--- config.mk ---
export PLATFORM = asap7
export DESIGN_NAME = bip_sequencer
export DESIGN_NICKNAME = d
export VERILOG_FILES = /design/src/rtl/bip_sequencer.sv
export SDC_FILE = /design/constraint.sdc
export NUM_CORES = 1
export LEC_CHECK = 0
export ABC_AREA = 1
export BUFFER_PORTS_ARGS = -buffer_cell BUFx2_ASAP7_75t_R
export CAP_MARGIN = 25
export CORE_MARGIN = 2
export CORE_UTILIZATION = 43
export CORNER = BC
export CTS_BUF_LIST = BUFx4_ASAP7_75t_R BUFx8_ASAP7_75t_R BUFx16f_ASAP7_75t_R
export CTS_CLUSTER_SIZE = 20
export DETAILED_ROUTE_END_ITERATION = 8
export HOLD_SLACK_MARGIN = 5.0
export PLACE_DENSITY = 0.65
export SETUP_SLACK_MARGIN = 50.0
export SYNTH_ARGS = -nofsm -noshare
export SYNTH_HDL_FRONTEND = slang
export SYNTH_SLANG_ARGS = --single-unit
--- constraint.sdc ---
# times in ps, capacitances in fF
create_clock -name clk -period 470 [get_ports clk]
set_input_delay 141 -clock clk [delete_from_list [all_inputs] [get_ports clk]]
set_output_delay 141 -clock clk [all_outputs]
set_load 0.5 [all_outputs]
--- src/rtl/bip_sequencer.sv ---
// bip_sequencer: multi-cycle fetch/decode/execute controller for the BIP core.
// It fetches instructions over a req/ack handshake and decodes the 5-bit opcode.
// It drives the accumulator, ALU and data-RAM strobes phase by phase.
// It also owns the program counter, the retired-instruction counter and the
// halt/illegal status.
module bip_sequencer #(
  parameter int PC_WIDTH  = 11,
  parameter int CNT_WIDTH = 16
) (
  input  logic                  clk,
  input  logic                  reset,
  input  logic                  start,
  input  logic                  imem_ack,
  input  logic [PC_WIDTH+4:0]   imem_data,
  output logic                  imem_req,
  output logic [PC_WIDTH-1:0]   pc,
  output logic [PC_WIDTH-1:0]   operand,
  output logic [1:0]            SelA,
  output logic                  SelB,
  output logic                  Op,
  output logic                  WrAcc,
  output logic                  WrRam,
  output logic                  RdRam,
  output logic                  busy,
  output logic                  halted,
  output logic                  illegal,
  output logic [CNT_WIDTH-1:0]  instr_count
);

  typedef enum logic [2:0] {
    IDLE, FETCH, DEC, EXEC_RD, EXEC_WB, HALTED
  } seqStateT;

  localparam logic [4:0] OP_HALT = 5'b00000;
  localparam logic [4:0] OP_STO  = 5'b00001;
  localparam logic [4:0] OP_LD   = 5'b00010;
  localparam logic [4:0] OP_LDI  = 5'b00011;
  localparam logic [4:0] OP_ADD  = 5'b00100;
  localparam logic [4:0] OP_ADDI = 5'b00101;
  localparam logic [4:0] OP_SUB  = 5'b00110;
  localparam logic [4:0] OP_SUBI = 5'b00111;

  seqStateT              state, nextState;
  logic [PC_WIDTH+4:0]   ir, nextIr;
  logic [PC_WIDTH-1:0]   nextPc;
  logic [CNT_WIDTH-1:0]  nextCount;
  logic                  nextIllegal;
  logic [4:0]            curOpcode, nextOpcode;

  logic [1:0] nSelA;
  logic       nSelB, nOp, nWrAcc, nWrRam, nRdRam, nReq, nBusy, nHalted;

  assign operand    = ir[PC_WIDTH-1:0];
  assign curOpcode  = ir[PC_WIDTH+4:PC_WIDTH];
  assign nextOpcode = nextIr[PC_WIDTH+4:PC_WIDTH];

  // Next-state and architectural register update for the fetch/decode/execute sequence.
  always_comb begin
    nextState   = state;
    nextIr      = ir;
    nextPc      = pc;
    nextCount   = instr_count;
    nextIllegal = illegal;
    case (state)
      IDLE, HALTED: begin
        if (start) begin
          nextState   = FETCH;
          nextPc      = '0;
          nextCount   = '0;
          nextIllegal = 1'b0;
        end
      end
      FETCH: begin
        if (imem_ack) begin
          nextIr    = imem_data;
          nextState = DEC;
        end
      end
      DEC: begin
        case (curOpcode)
          OP_HALT:                     nextState = HALTED;
          OP_LD, OP_ADD, OP_SUB:       nextState = EXEC_RD;
          OP_STO, OP_LDI, OP_ADDI,
          OP_SUBI:                     nextState = EXEC_WB;
          default: begin
            nextIllegal = 1'b1;
            nextState   = HALTED;
          end
        endcase
      end
      EXEC_RD: nextState = EXEC_WB;
      EXEC_WB: begin
        nextPc    = pc + 1'b1;
        nextCount = (instr_count == '1) ? instr_count : instr_count + 1'b1;
        nextState = FETCH;
      end
      default: nextState = IDLE;
    endcase
  end

  // Decode the strobes for the state being entered, so the registered outputs line up with it.
  always_comb begin
    nSelA   = 2'b00;
    nSelB   = 1'b0;
    nOp     = 1'b0;
    nWrAcc  = 1'b0;
    nWrRam  = 1'b0;
    nRdRam  = 1'b0;
    nReq    = 1'b0;
    nBusy   = 1'b0;
    nHalted = 1'b0;
    case (nextState)
      FETCH: begin
        nReq  = 1'b1;
        nBusy = 1'b1;
      end
      DEC: nBusy = 1'b1;
      EXEC_RD: begin
        nBusy  = 1'b1;
        nRdRam = 1'b1;
        case (nextOpcode)
          OP_ADD: begin
            nSelA = 2'b10;
            nOp   = 1'b1;
          end
          OP_SUB:  nSelA = 2'b10;
          default: nSelA = 2'b00;
        endcase
      end
      EXEC_WB: begin
        nBusy = 1'b1;
        case (nextOpcode)
          OP_STO: nWrRam = 1'b1;
          OP_LD: begin
            nRdRam = 1'b1;
            nWrAcc = 1'b1;
          end
          OP_LDI: begin
            nSelA  = 2'b01;
            nWrAcc = 1'b1;
          end
          OP_ADD: begin
            nRdRam = 1'b1;
            nSelA  = 2'b10;
            nOp    = 1'b1;
            nWrAcc = 1'b1;
          end
          OP_ADDI: begin
            nSelA  = 2'b10;
            nSelB  = 1'b1;
            nOp    = 1'b1;
            nWrAcc = 1'b1;
          end
          OP_SUB: begin
            nRdRam = 1'b1;
            nSelA  = 2'b10;
            nWrAcc = 1'b1;
          end
          OP_SUBI: begin
            nSelA  = 2'b10;
            nSelB  = 1'b1;
            nWrAcc = 1'b1;
          end
          default: ;
        endcase
      end
      HALTED: nHalted = 1'b1;
      default: ;
    endcase
  end

  // State, architectural registers and registered strobes; reset clears all of them at once.
  always_ff @(posedge clk or posedge reset) begin
    if (reset) begin
      state       <= IDLE;
      ir          <= '0;
      pc          <= '0;
      instr_count <= '0;
      illegal     <= 1'b0;
      SelA        <= 2'b00;
      SelB        <= 1'b0;
      Op          <= 1'b0;
      WrAcc       <= 1'b0;
      WrRam       <= 1'b0;
      RdRam       <= 1'b0;
      imem_req    <= 1'b0;
      busy        <= 1'b0;
      halted      <= 1'b0;
    end else begin
      state       <= nextState;
      ir          <= nextIr;
      pc          <= nextPc;
      instr_count <= nextCount;
      illegal     <= nextIllegal;
      SelA        <= nSelA;
      SelB        <= nSelB;
      Op          <= nOp;
      WrAcc       <= nWrAcc;
      WrRam       <= nWrRam;
      RdRam       <= nRdRam;
      imem_req    <= nReq;
      busy        <= nBusy;
      halted      <= nHalted;
    end
  end

endmodule

==> flow_metrics.env, run 1 <==
export IMPL_worst_slew_pin_slew_ps=152
export IMPL_grt_max_degree=58
export IMPL_cts_tree="done"
export IMPL_grt_overflow_total=0
export IMPL_htreeDepth=3
export IMPL_outcome="finished clean"
export IMPL_ir_drop_v=0.00490
export IMPL_yosysMostFrequentCell="INVx1"
export IMPL_timing_slew_headroom_pct=52.5
export IMPL_drt_total_wl_um=892
export IMPL_grt_pass1_vias=3019
export IMPL_floorplan_initialDensity_pct=44.9
export IMPL_die_x_um=14.6
export IMPL_syn_instance_count=345
export IMPL_layout_setup_ws_ps=185
export IMPL_slowest_stage="DFFASRHQNx1"
export IMPL_fin_nets=479
export IMPL_hold_path_class="flip-flop to flip-flop"
export IMPL_place_congestion=0.535
export IMPL_route_m3_wl_um=412
export IMPL_first_iter_violations=65
export IMPL_synth_avg_cell_area_sq_um=0.140
export IMPL_final_cells=539
export IMPL_critPathLaunchType="flip-flop"
export IMPL_cts_sinks=57
export IMPL_first_pass_iters=2
export IMPL_io_pins=69
export IMPL_synthDistinctLibCells=31
export IMPL_setup_tns_ps=0
export IMPL_postCtsSetupBuffers=0
export IMPL_crit_chain="INVx1 > BUFx2"
export IMPL_ys_seq_area_share_pct=44.6
export IMPL_worst_path_max_fanout=4
export IMPL_rsz0062_at_grt="false"
export IMPL_area_growth_pct=19.7
export IMPL_grt_usage_pct=5.37
export IMPL_clkTransAtPathRegs_ps=14
export IMPL_syn_cell_area_sq_um=48.5
export IMPL_reg2reg_slack_ps=186
export IMPL_clkLatencyLatePin_ps=45
export IMPL_m2Wirelength_um=337
export IMPL_slew_viol_final=0
export IMPL_cts_buffers=9
export IMPL_fp_dieH_um=14.6
export IMPL_cts_root_buffer="BUFx4"
export IMPL_post_cts_resized=0
export IMPL_core_region_area_sq_um=108
export IMPL_row_count=38
export IMPL_drc=0
export IMPL_dp_cells=524
export IMPL_skew_ps=2.79
export IMPL_ys_ff_latch=57
export IMPL_layout_drive_gt1_share_pct=26.3
export IMPL_endpoint_kind="output port"
export IMPL_ys_warn_count=1
export IMPL_num_vias=3145
export IMPL_synth_top_cells_by_count="INVx1, DFFASRHQNx1, NOR2x1, NAND2x1, AO21x1"
export IMPL_cts_buffer_depth=2
export IMPL_setup_viol=0
export IMPL_detail_route_wl_per_cell_um=1.65
export IMPL_slowest_delay_ps=60
export IMPL_worstPathRequired_ps=329
export IMPL_hpwl_um=690
export IMPL_fin_crit_sh_pct=60.6
export IMPL_path_buf_inv=2
export IMPL_max_cap_viol_count=0
export IMPL_die_area_sq_um=214
export IMPL_viasPerCell=5.83
export IMPL_cp_arrival_ps=144
export IMPL_m4_length_um=94
export IMPL_grt_pass1_wl_mm=1.49
export IMPL_yosysTopAreaCell="DFFASRHQNx1"
export IMPL_yosys_most_used_dff="DFFASRHQNx1"
export IMPL_crit_type="flip-flop to output port"
export IMPL_antenna_cells=0
export IMPL_port_buffers=68
export IMPL_path_delay_family="flip-flops"
export IMPL_yosys_area_top_type_share_pct=44.6
export IMPL_synthTopCellsByArea="DFFASRHQNx1, NOR2x1, INVx1"
export IMPL_p_leak_nw=25.8
export IMPL_async_flop_share_pct=100
export IMPL_fin_crit_ps=285
export IMPL_max_freq_mhz=3510
export IMPL_pre_cts_ws_ps=145
export IMPL_hold_viol=0
export IMPL_cellPowerDensity_nw_per_um2=12300
export IMPL_postCtsHoldBufs=0
export IMPL_drtAntennaViolNets=0
[cell families after synthesis]
logic type             Yosys count  synth area share, %
AO/OA/AOI/OAI                   68                 15.9
XOR/XNOR                         8                 2.65
buffers and inverters           93                 10.5
flip-flops                      57                 44.6
other                            1               0.0903
AND/OR/NAND/NOR                118                 26.3
[state kept, by name (all words and copies together), names as in the netlist, 2 cells and up]
name         count
pc              11
state            3
ir              16
SelA             2
instr_count     16
[cells in the final DEF, fill, tap and decap left out]
cell and count:
AOI21x1 14, OAI21x1 15, AOI211x1 1, AND4x1 3, NAND2x2 3, NOR2x2 3
NAND3x1 8, NOR3x2 2, DFFASRHQNx1 57, XNOR2x2 1, AO22x1 2, BUFx3 1
BUFx8 3, NAND2x1 31, NOR2x1 43, XOR2x2 7, AND3x1 2, TIEHIx1 57
OAI22x1 10, OR2x2 1, AO32x1 5, NOR3x1 8, AO21x1 19, BUFx6f 1
INVx2 8, INVx1 65, NAND3x2 2, AND3x2 1, OA21x2 2, BUFx2 68
AND2x2 10, BUFx4 9, OR4x1 1
[layout make-up]
type	count	area (sq um)
multi-input combinational	194	21.7
sequential	57	21.6
clock inverter	3	0.175
clock buffer	12	1.44
timing repair buffer	70	5.19
tap	76	2.22
tie	57	2.49
fill	608	50.0
inverter	70	3.13
[where the power goes]
| group | switching, mW | leakage (nW) | internal (mW) | total [mW] |
|---|---|---|---|---|
| sequential | 0.0396 | 6.02 | 0.197 | 0.236 |
| clock | 0.0655 | 1.24 | 0.0759 | 0.141 |
| combinational | 0.204 | 18.5 | 0.129 | 0.333 |
[metal layers]
metal | track usage (%) | part of all wire [%]
M7 | 0 | 0
M3 | 9.88 | 46
M2 | 11.7 | 38
M4 | 2.75 | 11
M5 | 2.17 | 5.4
M6 | 0 | 0
[stage by stage]
step / area, sq um / hold WS, ps / total power, mW / utilization [%]
floorplan: 50.9 / 38.1 / 0.535 / -
finish: 58.0 / 40.3 / 0.711 / 53.7
detailed placement: 56.4 / 40.4 / 0.575 / 52.2
global route: 58.0 / 41.7 / 0.746 / 53.7
CTS: 58.0 / 40.7 / 0.718 / 53.7
global placement: 56.2 / 39.3 / 0.568 / 52.1
[worst paths after layout]
kind,startpoint,end,cells after the start
max in group asynchronous,reset,pc[4]$_DFFE_PP0P_,3
hold / removal,instr_count[15]$_DFFE_PP0P_,instr_count[15]$_DFFE_PP0P_,1
setup reg to reg,state[0]$_DFF_PP0_,instr_count[2]$_DFFE_PP0P_,6
setup / recovery,instr_count[11]$_DFFE_PP0P_,instr_count[11],2
min in group asynchronous,reset,instr_count[1]$_DFFE_PP0P_,3
hold reg to reg,instr_count[15]$_DFFE_PP0P_,instr_count[15]$_DFFE_PP0P_,1
Power figures use the tool's default switching activity.
==> run 2: changes to the inputs <==
--- a/config.mk
+++ b/config.mk
@@ -15,7 +15,7 @@
 export CTS_CLUSTER_SIZE = 20
 export DETAILED_ROUTE_END_ITERATION = 8
 export HOLD_SLACK_MARGIN = 5.0
-export PLACE_DENSITY = 0.65
+export PLACE_DENSITY = 0.67
 export SETUP_SLACK_MARGIN = 50.0
 export SYNTH_ARGS = -nofsm -noshare
 export SYNTH_HDL_FRONTEND = slang
==> constraint.sdc (replaced) <==
# times in ps, capacitances in fF
create_clock -name clk -period 232 [get_ports clk]
set_input_delay 69.6 -clock clk [delete_from_list [all_inputs] [get_ports clk]]
set_output_delay 69.6 -clock clk [all_outputs]
set_load 0.5 [all_outputs]
==> run 2 against run 1 <==
Net effect:
- die area unchanged
- non-clock buffer count increased by 121
- clock skew decreased by 0.34 ps
- design area increased by 22%
- largest cell class unchanged
- via count increased by 16%
==> flow_metrics.env, run 2 (synthesis gave the netlist of run 1 again) <==
export IMPL_grt_overflow_total=0
export IMPL_worstPathRequired_ps=263
export IMPL_final_common_cell="BUFx3"
export IMPL_setup_viol=0
export IMPL_max_freq_mhz=5210
export IMPL_crit_type="flip-flop to flip-flop"
export IMPL_cts_root_buffer="BUFx4"
export IMPL_cellPowerDensity_nw_per_um2=24500
export IMPL_holdPathEnd="ir[10]$_DFFE_PP0P_"
export IMPL_hold_path_class="input pin to flip-flop"
export IMPL_timing_slew_headroom_pct=73.8
export IMPL_path_delay_family="simple AND/OR/NAND/NOR gates"
export IMPL_io_pins=69
export IMPL_drt_total_wl_mm=1.07
export IMPL_hpwl_um=721
export IMPL_slew_viol_final=0
export IMPL_max_cap_viol_count=0
export IMPL_num_vias=3660
export IMPL_path_buf_inv=1
export IMPL_clkTransAtPathRegs_ps=16
export IMPL_antenna_cells=0
export IMPL_grt_usage_pct=6.22
export IMPL_top_regs="instr_count (16), ir (16), pc (11)"
export IMPL_htreeDepth=3
export IMPL_outcome="finished clean"
export IMPL_first_pass_iters=4
export IMPL_detail_route_wl_per_cell_um=1.61
export IMPL_ir_drop_v=0.0125
export IMPL_min_from="imem_data[10]"
export IMPL_worst_path_max_fanout=5
export IMPL_skew_ps=2.46
export IMPL_pre_cts_ws_ps=22.9
export IMPL_fin_nets=600
export IMPL_final_cell_mix="BUFx3, DFFASRHQNx1, TIEHIx1"
export IMPL_first_iter_violations=37
export IMPL_grt_pass1_wl_mm=1.73
export IMPL_worst_slew_pin_slew_ps=83.7
export IMPL_reg2reg_slack_ps=40
export IMPL_port_buffers=68
export IMPL_viasPerCell=5.54
export IMPL_cts_buffers=9
export IMPL_hold_viol=0
export IMPL_r2r_end="SelB$_DFF_PP0_"
export IMPL_slowest_stage="DFFASRHQNx1"
export IMPL_cp_arrival_ps=223
export IMPL_layout_drive_gt1_share_pct=46.3
export IMPL_p_leak_nw=42.3
export IMPL_floorplan_initialDensity_pct=44.9
export IMPL_die_x_um=14.6
export IMPL_endpoint_kind="flip-flop"
export IMPL_grt_pass1_vias=3650
export IMPL_core_region_area_sq_um=108
export IMPL_die_area_sq_um=214
export IMPL_postCtsHoldBufs=0
export IMPL_place_congestion=0.526
export IMPL_drc=0
export IMPL_fill_cells=573
export IMPL_r2r_start="state[1]$_DFF_PP0_"
export IMPL_final_cells=661
export IMPL_layout_setup_ws_ps=40.2
export IMPL_cts_buffer_depth=2
export IMPL_critPathLaunchType="flip-flop"
export IMPL_grt_max_degree=29
export IMPL_rsz0062_at_grt="true"
export IMPL_cts_tree="done"
export IMPL_cts_sinks=57
export IMPL_row_count=38
export IMPL_drtAntennaViolNets=0
export IMPL_setup_tns_ps=0
export IMPL_holdPathStages=2
export IMPL_crit_chain="INVx2 > NOR2x2 > NAND2x2 > NOR2x2 > NAND2x2 > NAND2x2 > OR4x1 > NOR2x1"
export IMPL_crit_path_frequent_cell="NAND2x2"
export IMPL_clkLatencyLatePin_ps=45
export IMPL_area_growth_pct=46.3
export IMPL_fin_crit_ps=192
export IMPL_slowest_delay_ps=49
export IMPL_dp_cells=530
export IMPL_r2r_cells=8
export IMPL_fp_dieH_um=14.6
export IMPL_fin_crit_sh_pct=82.7
[run 2: changes by cell type in the layout (fill, tap and decap cells not counted), moves of 2 or more]
cell     change
BUFx2       -40
BUFx3      +154
BUFx6f       +6
BUFx8        -2
INVx1       -14
INVx2       +12
INVx3        +4
NAND2x1      -4
NAND2x2      +4
NOR2x1       -6
NOR2x2       +6
NOR3x1       -2
NOR3x2       +2
[run 2: stage by stage]
stage	total power, mW	instance area [sq um]	util, %	hold WS [ps]
floorplan	1.09	51.1	-	38.1
CTS	1.70	68.6	63.5	34.6
finish	1.74	70.9	65.6	35.5
global placement	1.18	57.0	52.8	39.2
detailed placement	1.18	57.0	52.8	39.5
global route	1.81	70.9	65.6	32.6
[run 2: power breakdown]
group	switching (mW)	total (mW)	internal (mW)
logic	0.526	1.02	0.494
registers	0.0536	0.452	0.398
clock network	0.142	0.264	0.122
[run 2: worst reg2reg max path, stage by stage (launching register included)]
cell         delay (ps)
DFFASRHQNx1          49
INVx2                15
NOR2x2               14
NAND2x2              17
NOR2x2               20
NAND2x2              14
NAND2x2              12
OR4x1                29
NOR2x1                8
[run 2: per-layer routing]
metal,share of wire (%),vias to the layer above,wire [um],track usage (%)
M5,3.9,2,42,2.04
M2,36,1987,387,13.0
M6,0,0,0,0
M4,8.5,45,91,2.32
M7,0,-,0,0
M1,-,1472,-,-
M3,51,154,545,12.9
[run 2: area by class of cell]
class | instances | area [sq um] | share of cell area, %
Clock inverter | 6 | 0.394 | 0.555
Tap cell | 76 | 2.22 | 3.13
Clock buffer | 10 | 1.09 | 1.54
Inverter | 70 | 3.38 | 4.77
Timing Repair Buffer | 191 | 16.9 | 23.8
Tie cell | 57 | 2.49 | 3.52
Sequential cell | 57 | 21.6 | 30.5
Multi-Input combinational cell | 194 | 22.8 | 32.2
[run 2: how the worst max path moves through the flow]
stage	start	end	slack [ps]	cells past startpoint
after CTS	instr_count[3]$_DFFE_PP0P_	instr_count[3]	32	2
after global placement	instr_count[1]$_DFFE_PP0P_	instr_count[1]$_DFFE_PP0P_	26	6
after global routing	state[1]$_DFF_PP0_	SelA[1]$_DFF_PP0_	32	9
after detailed placement	instr_count[1]$_DFFE_PP0P_	instr_count[6]$_DFFE_PP0P_	23	6
after floorplan	instr_count[2]$_DFFE_PP0P_	instr_count[2]$_DFFE_PP0P_	40	6
final	state[1]$_DFF_PP0_	SelB$_DFF_PP0_	40	8
[run 2: what timing repair did]
action,in CTS,in global routing
resized for setup,56,21
setup endpoints to repair,86,89
gates cloned,1,0
setup buffers,93,21
pin swaps,26,14
hold endpoints to repair,0,0
==> run 3: changes to the inputs <==
--- a/config.mk
+++ b/config.mk
@@ -15,7 +15,7 @@
 export CTS_CLUSTER_SIZE = 20
 export DETAILED_ROUTE_END_ITERATION = 8
 export HOLD_SLACK_MARGIN = 5.0
-export PLACE_DENSITY = 0.67
+export PLACE_DENSITY = 0.65
 export SETUP_SLACK_MARGIN = 50.0
 export SYNTH_ARGS = -nofsm -noshare
 export SYNTH_HDL_FRONTEND = slang
==> constraint.sdc (replaced) <==
# times in ps, capacitances in fF
create_clock -name clk -period 190 [get_ports clk]
set_input_delay 57 -clock clk [delete_from_list [all_inputs] [get_ports clk]]
set_output_delay 57 -clock clk [all_outputs]
set_load 0.5 [all_outputs]
==> run 3 against run 2 <==
Net effect:
- the run now ends with negative setup slack unresolved
- count of clock-buffer cells in the layout rose by 2
- combinational power up 24%
- hold slack got worse by 12 ps
- routed wire length shrank 3.7%
- final cell count down 0.91%
- design area about the same
- die area unchanged
- first-iteration DRC count up 110%
- core utilization rose by 0.054 points
- register-to-register slack worse by 42 ps
- fmax about the same
- power is 24% higher
- critical endpoint unchanged
==> flow_metrics.env, run 3 (synthesis gave the netlist of run 1 again) <==
export IMPL_ir_drop_v=0.0138
export IMPL_clkLatencyLatePin_ps=45
export IMPL_cts_buffer_depth=2
export IMPL_grt_overflow_total=0
export IMPL_crit_path_frequent_cell="NAND2x2"
export IMPL_finalPower_mw=2.16
export IMPL_port_buffers=68
export IMPL_fin_crit_ps=192
export IMPL_top_regs="instr_count (16), ir (16), pc (11)"
export IMPL_path_buf_inv=1
export IMPL_layout_drive_gt1_share_pct=48.7
export IMPL_drc=0
export IMPL_grt_pass1_wl_mm=1.68
export IMPL_routed_top_layer="M5"
export IMPL_fin_nets=595
export IMPL_outcome="finished with violations"
export IMPL_r2r_cells=8
export IMPL_cellPowerDensity_nw_per_um2=30400
export IMPL_cts_root_buffer="BUFx4"
export IMPL_failed_checks="negative setup slack"
export IMPL_antenna_cells=0
export IMPL_slew_viol_final=0
export IMPL_htreeDepth=3
export IMPL_m4_length_um=86
export IMPL_path_depth=8
export IMPL_holdPathStages=2
export IMPL_final_common_cell="BUFx3"
export IMPL_p_int_mw=1.27
export IMPL_max_cap_viol_count=0
export IMPL_cp_arrival_ps=223
export IMPL_fill_cells=576
export IMPL_io_pins=69
export IMPL_cts_tree="done"
export IMPL_final_cell_mix="BUFx3, DFFASRHQNx1, TIEHIx1"
export IMPL_slowest_delay_ps=51
export IMPL_slowest_stage="DFFASRHQNx1"
export IMPL_floorplan_initialDensity_pct=44.9
export IMPL_cts_buffers=9
export IMPL_worstPathRequired_ps=222
export IMPL_num_vias=3703
export IMPL_seq_area_sq_um=21.6
export IMPL_p_clk_share_pct=15.4
export IMPL_clkTransAtPathRegs_ps=15
export IMPL_p_sw_uw=887
export IMPL_row_count=38
export IMPL_drtAntennaViolNets=0
export IMPL_area_growth_pct=46.4
export IMPL_fin_crit_sh_pct=101
export IMPL_die_x_um=14.6
export IMPL_timing_slew_headroom_pct=74.0
export IMPL_p_leak_nw=43.3
export IMPL_drt_total_wl_mm=1.03
export IMPL_hold_worst_slack_ps=24.0
export IMPL_first_pass_iters=4
export IMPL_viasPerCell=5.65
export IMPL_crit_chain="INVx2 > NOR2x2 > NAND2x2 > NOR2x2 > NAND2x2 > NAND2x2 > OR4x1 > NOR2x1"
export IMPL_p_comb_share_pct=58.5
export IMPL_grt_pass1_vias=3556
export IMPL_endpoint_kind="flip-flop"
export IMPL_fp_dieH_um=14.6
export IMPL_multi_input_comb_area_sq_um=23.0
export IMPL_layout_setup_ws_ps=-1.60
export IMPL_grt_max_degree=58
export IMPL_core_region_area_sq_um=108
export IMPL_setup_viol=9
export IMPL_detail_route_wl_per_cell_um=1.57
export IMPL_rsz0062_at_grt="true"
export IMPL_switching_share_pct=41.1
export IMPL_hold_path_class="input pin to flip-flop"
export IMPL_worst_slew_pin_slew_ps=83.1
export IMPL_hpwl_um=718
export IMPL_worst_path_max_fanout=5
export IMPL_hold_viol=0
export IMPL_first_iter_violations=77
export IMPL_max_freq_mhz=5220
export IMPL_place_congestion=0.528
export IMPL_route_m3_wl_um=515
export IMPL_skew_ps=3.28
export IMPL_crit_type="flip-flop to flip-flop"
export IMPL_m2Wirelength_um=383
export IMPL_die_area_sq_um=214
export IMPL_seq_power_share_pct=26.1
export IMPL_critPathLaunchType="flip-flop"
export IMPL_path_delay_family="simple AND/OR/NAND/NOR gates"
export IMPL_cts_sinks=57
export IMPL_grt_usage_pct=5.94
==> run 3: final cells by class <==
cell class	instances	area share, %
tap	76	3.12
inverter	70	5.10
clock inverter	3	0.288
timing repair buffer	186	23.2
sequential	57	30.5
tie	57	3.51
multi-input combinational	194	32.4
clock buffer	12	1.83
==> run 3: worst paths after layout <==
check | start | endpoint | slack (ps)
setup / recovery | state[1]$_DFF_PP0_ | SelB$_DFF_PP0_ | -2
hold / removal | imem_data[4] | ir[4]$_DFFE_PP0P_ | 24
setup reg to reg | state[1]$_DFF_PP0_ | SelB$_DFF_PP0_ | -2
hold reg to reg | pc[10]$_DFFE_PP0P_ | pc[10]$_DFFE_PP0P_ | 51
max in group asynchronous | reset | pc[8]$_DFFE_PP0P_ | 131
min in group asynchronous | reset | ir[0]$_DFFE_PP0P_ | 34
==> run 3: power by group through the flow <==
stage | clock network (mW) | logic, mW | registers (mW)
6_report | 0.332 | 1.26 | 0.563
5_1_grt | 0.354 | 1.32 | 0.569
2_1_floorplan | 0 | 0.781 | 0.570
3_5_place_dp | 0 | 0.920 | 0.580
3_3_place_gp | 0 | 0.915 | 0.579
4_1_cts | 0.335 | 1.17 | 0.562
==> run 3: timing repair <==
| item | 4_1_cts | 5_1_grt |
|---|---|---|
| setup endpoints to repair | 106 | 106 |
| gates resized for setup | 86 | 16 |
| setup buffers | 71 | 19 |
| cloned | 1 | 1 |
| hold buffers | 0 | 0 |
| pin swaps | 19 | 23 |
| endpoints found under the hold margin | 0 | 0 |
==> run 3: worst register-to-register path: cells and delay by family (launching register included) <==
kind	cells	stage delay [ps]
buf+inv	1	15
simple gates	7	113
flops	1	51
==> run 3: metrics by stage <==
| step | worst slack, ps | cells | util [%] | cell area [sq um] | TNS, ps |
|---|---|---|---|---|---|
| finish | -1.60 | 655 | 65.7 | 70.9 | -9.01 |
| global route | -7.92 | 655 | 65.7 | 70.9 | -65.4 |
| CTS | -3.45 | 635 | 63.4 | 68.5 | -9.80 |
| detailed placement | -2.67 | 548 | 54.5 | 58.9 | -6.66 |
| global placement | 1.32 | 548 | 54.5 | 58.9 | 0 |
| floorplan | -2.46 | 401 | - | 51.4 | -11.8 |
==> run 3: layer usage <==
| layer | global-route usage, % | vias up |
|---|---|---|
| M6 | 0 | 0 |
| M3 | 12.0 | 160 |
| M5 | 1.90 | 0 |
| M2 | 12.6 | 2037 |
| M1 | - | 1462 |
| M7 | 0 | - |
| M4 | 2.52 | 44 |
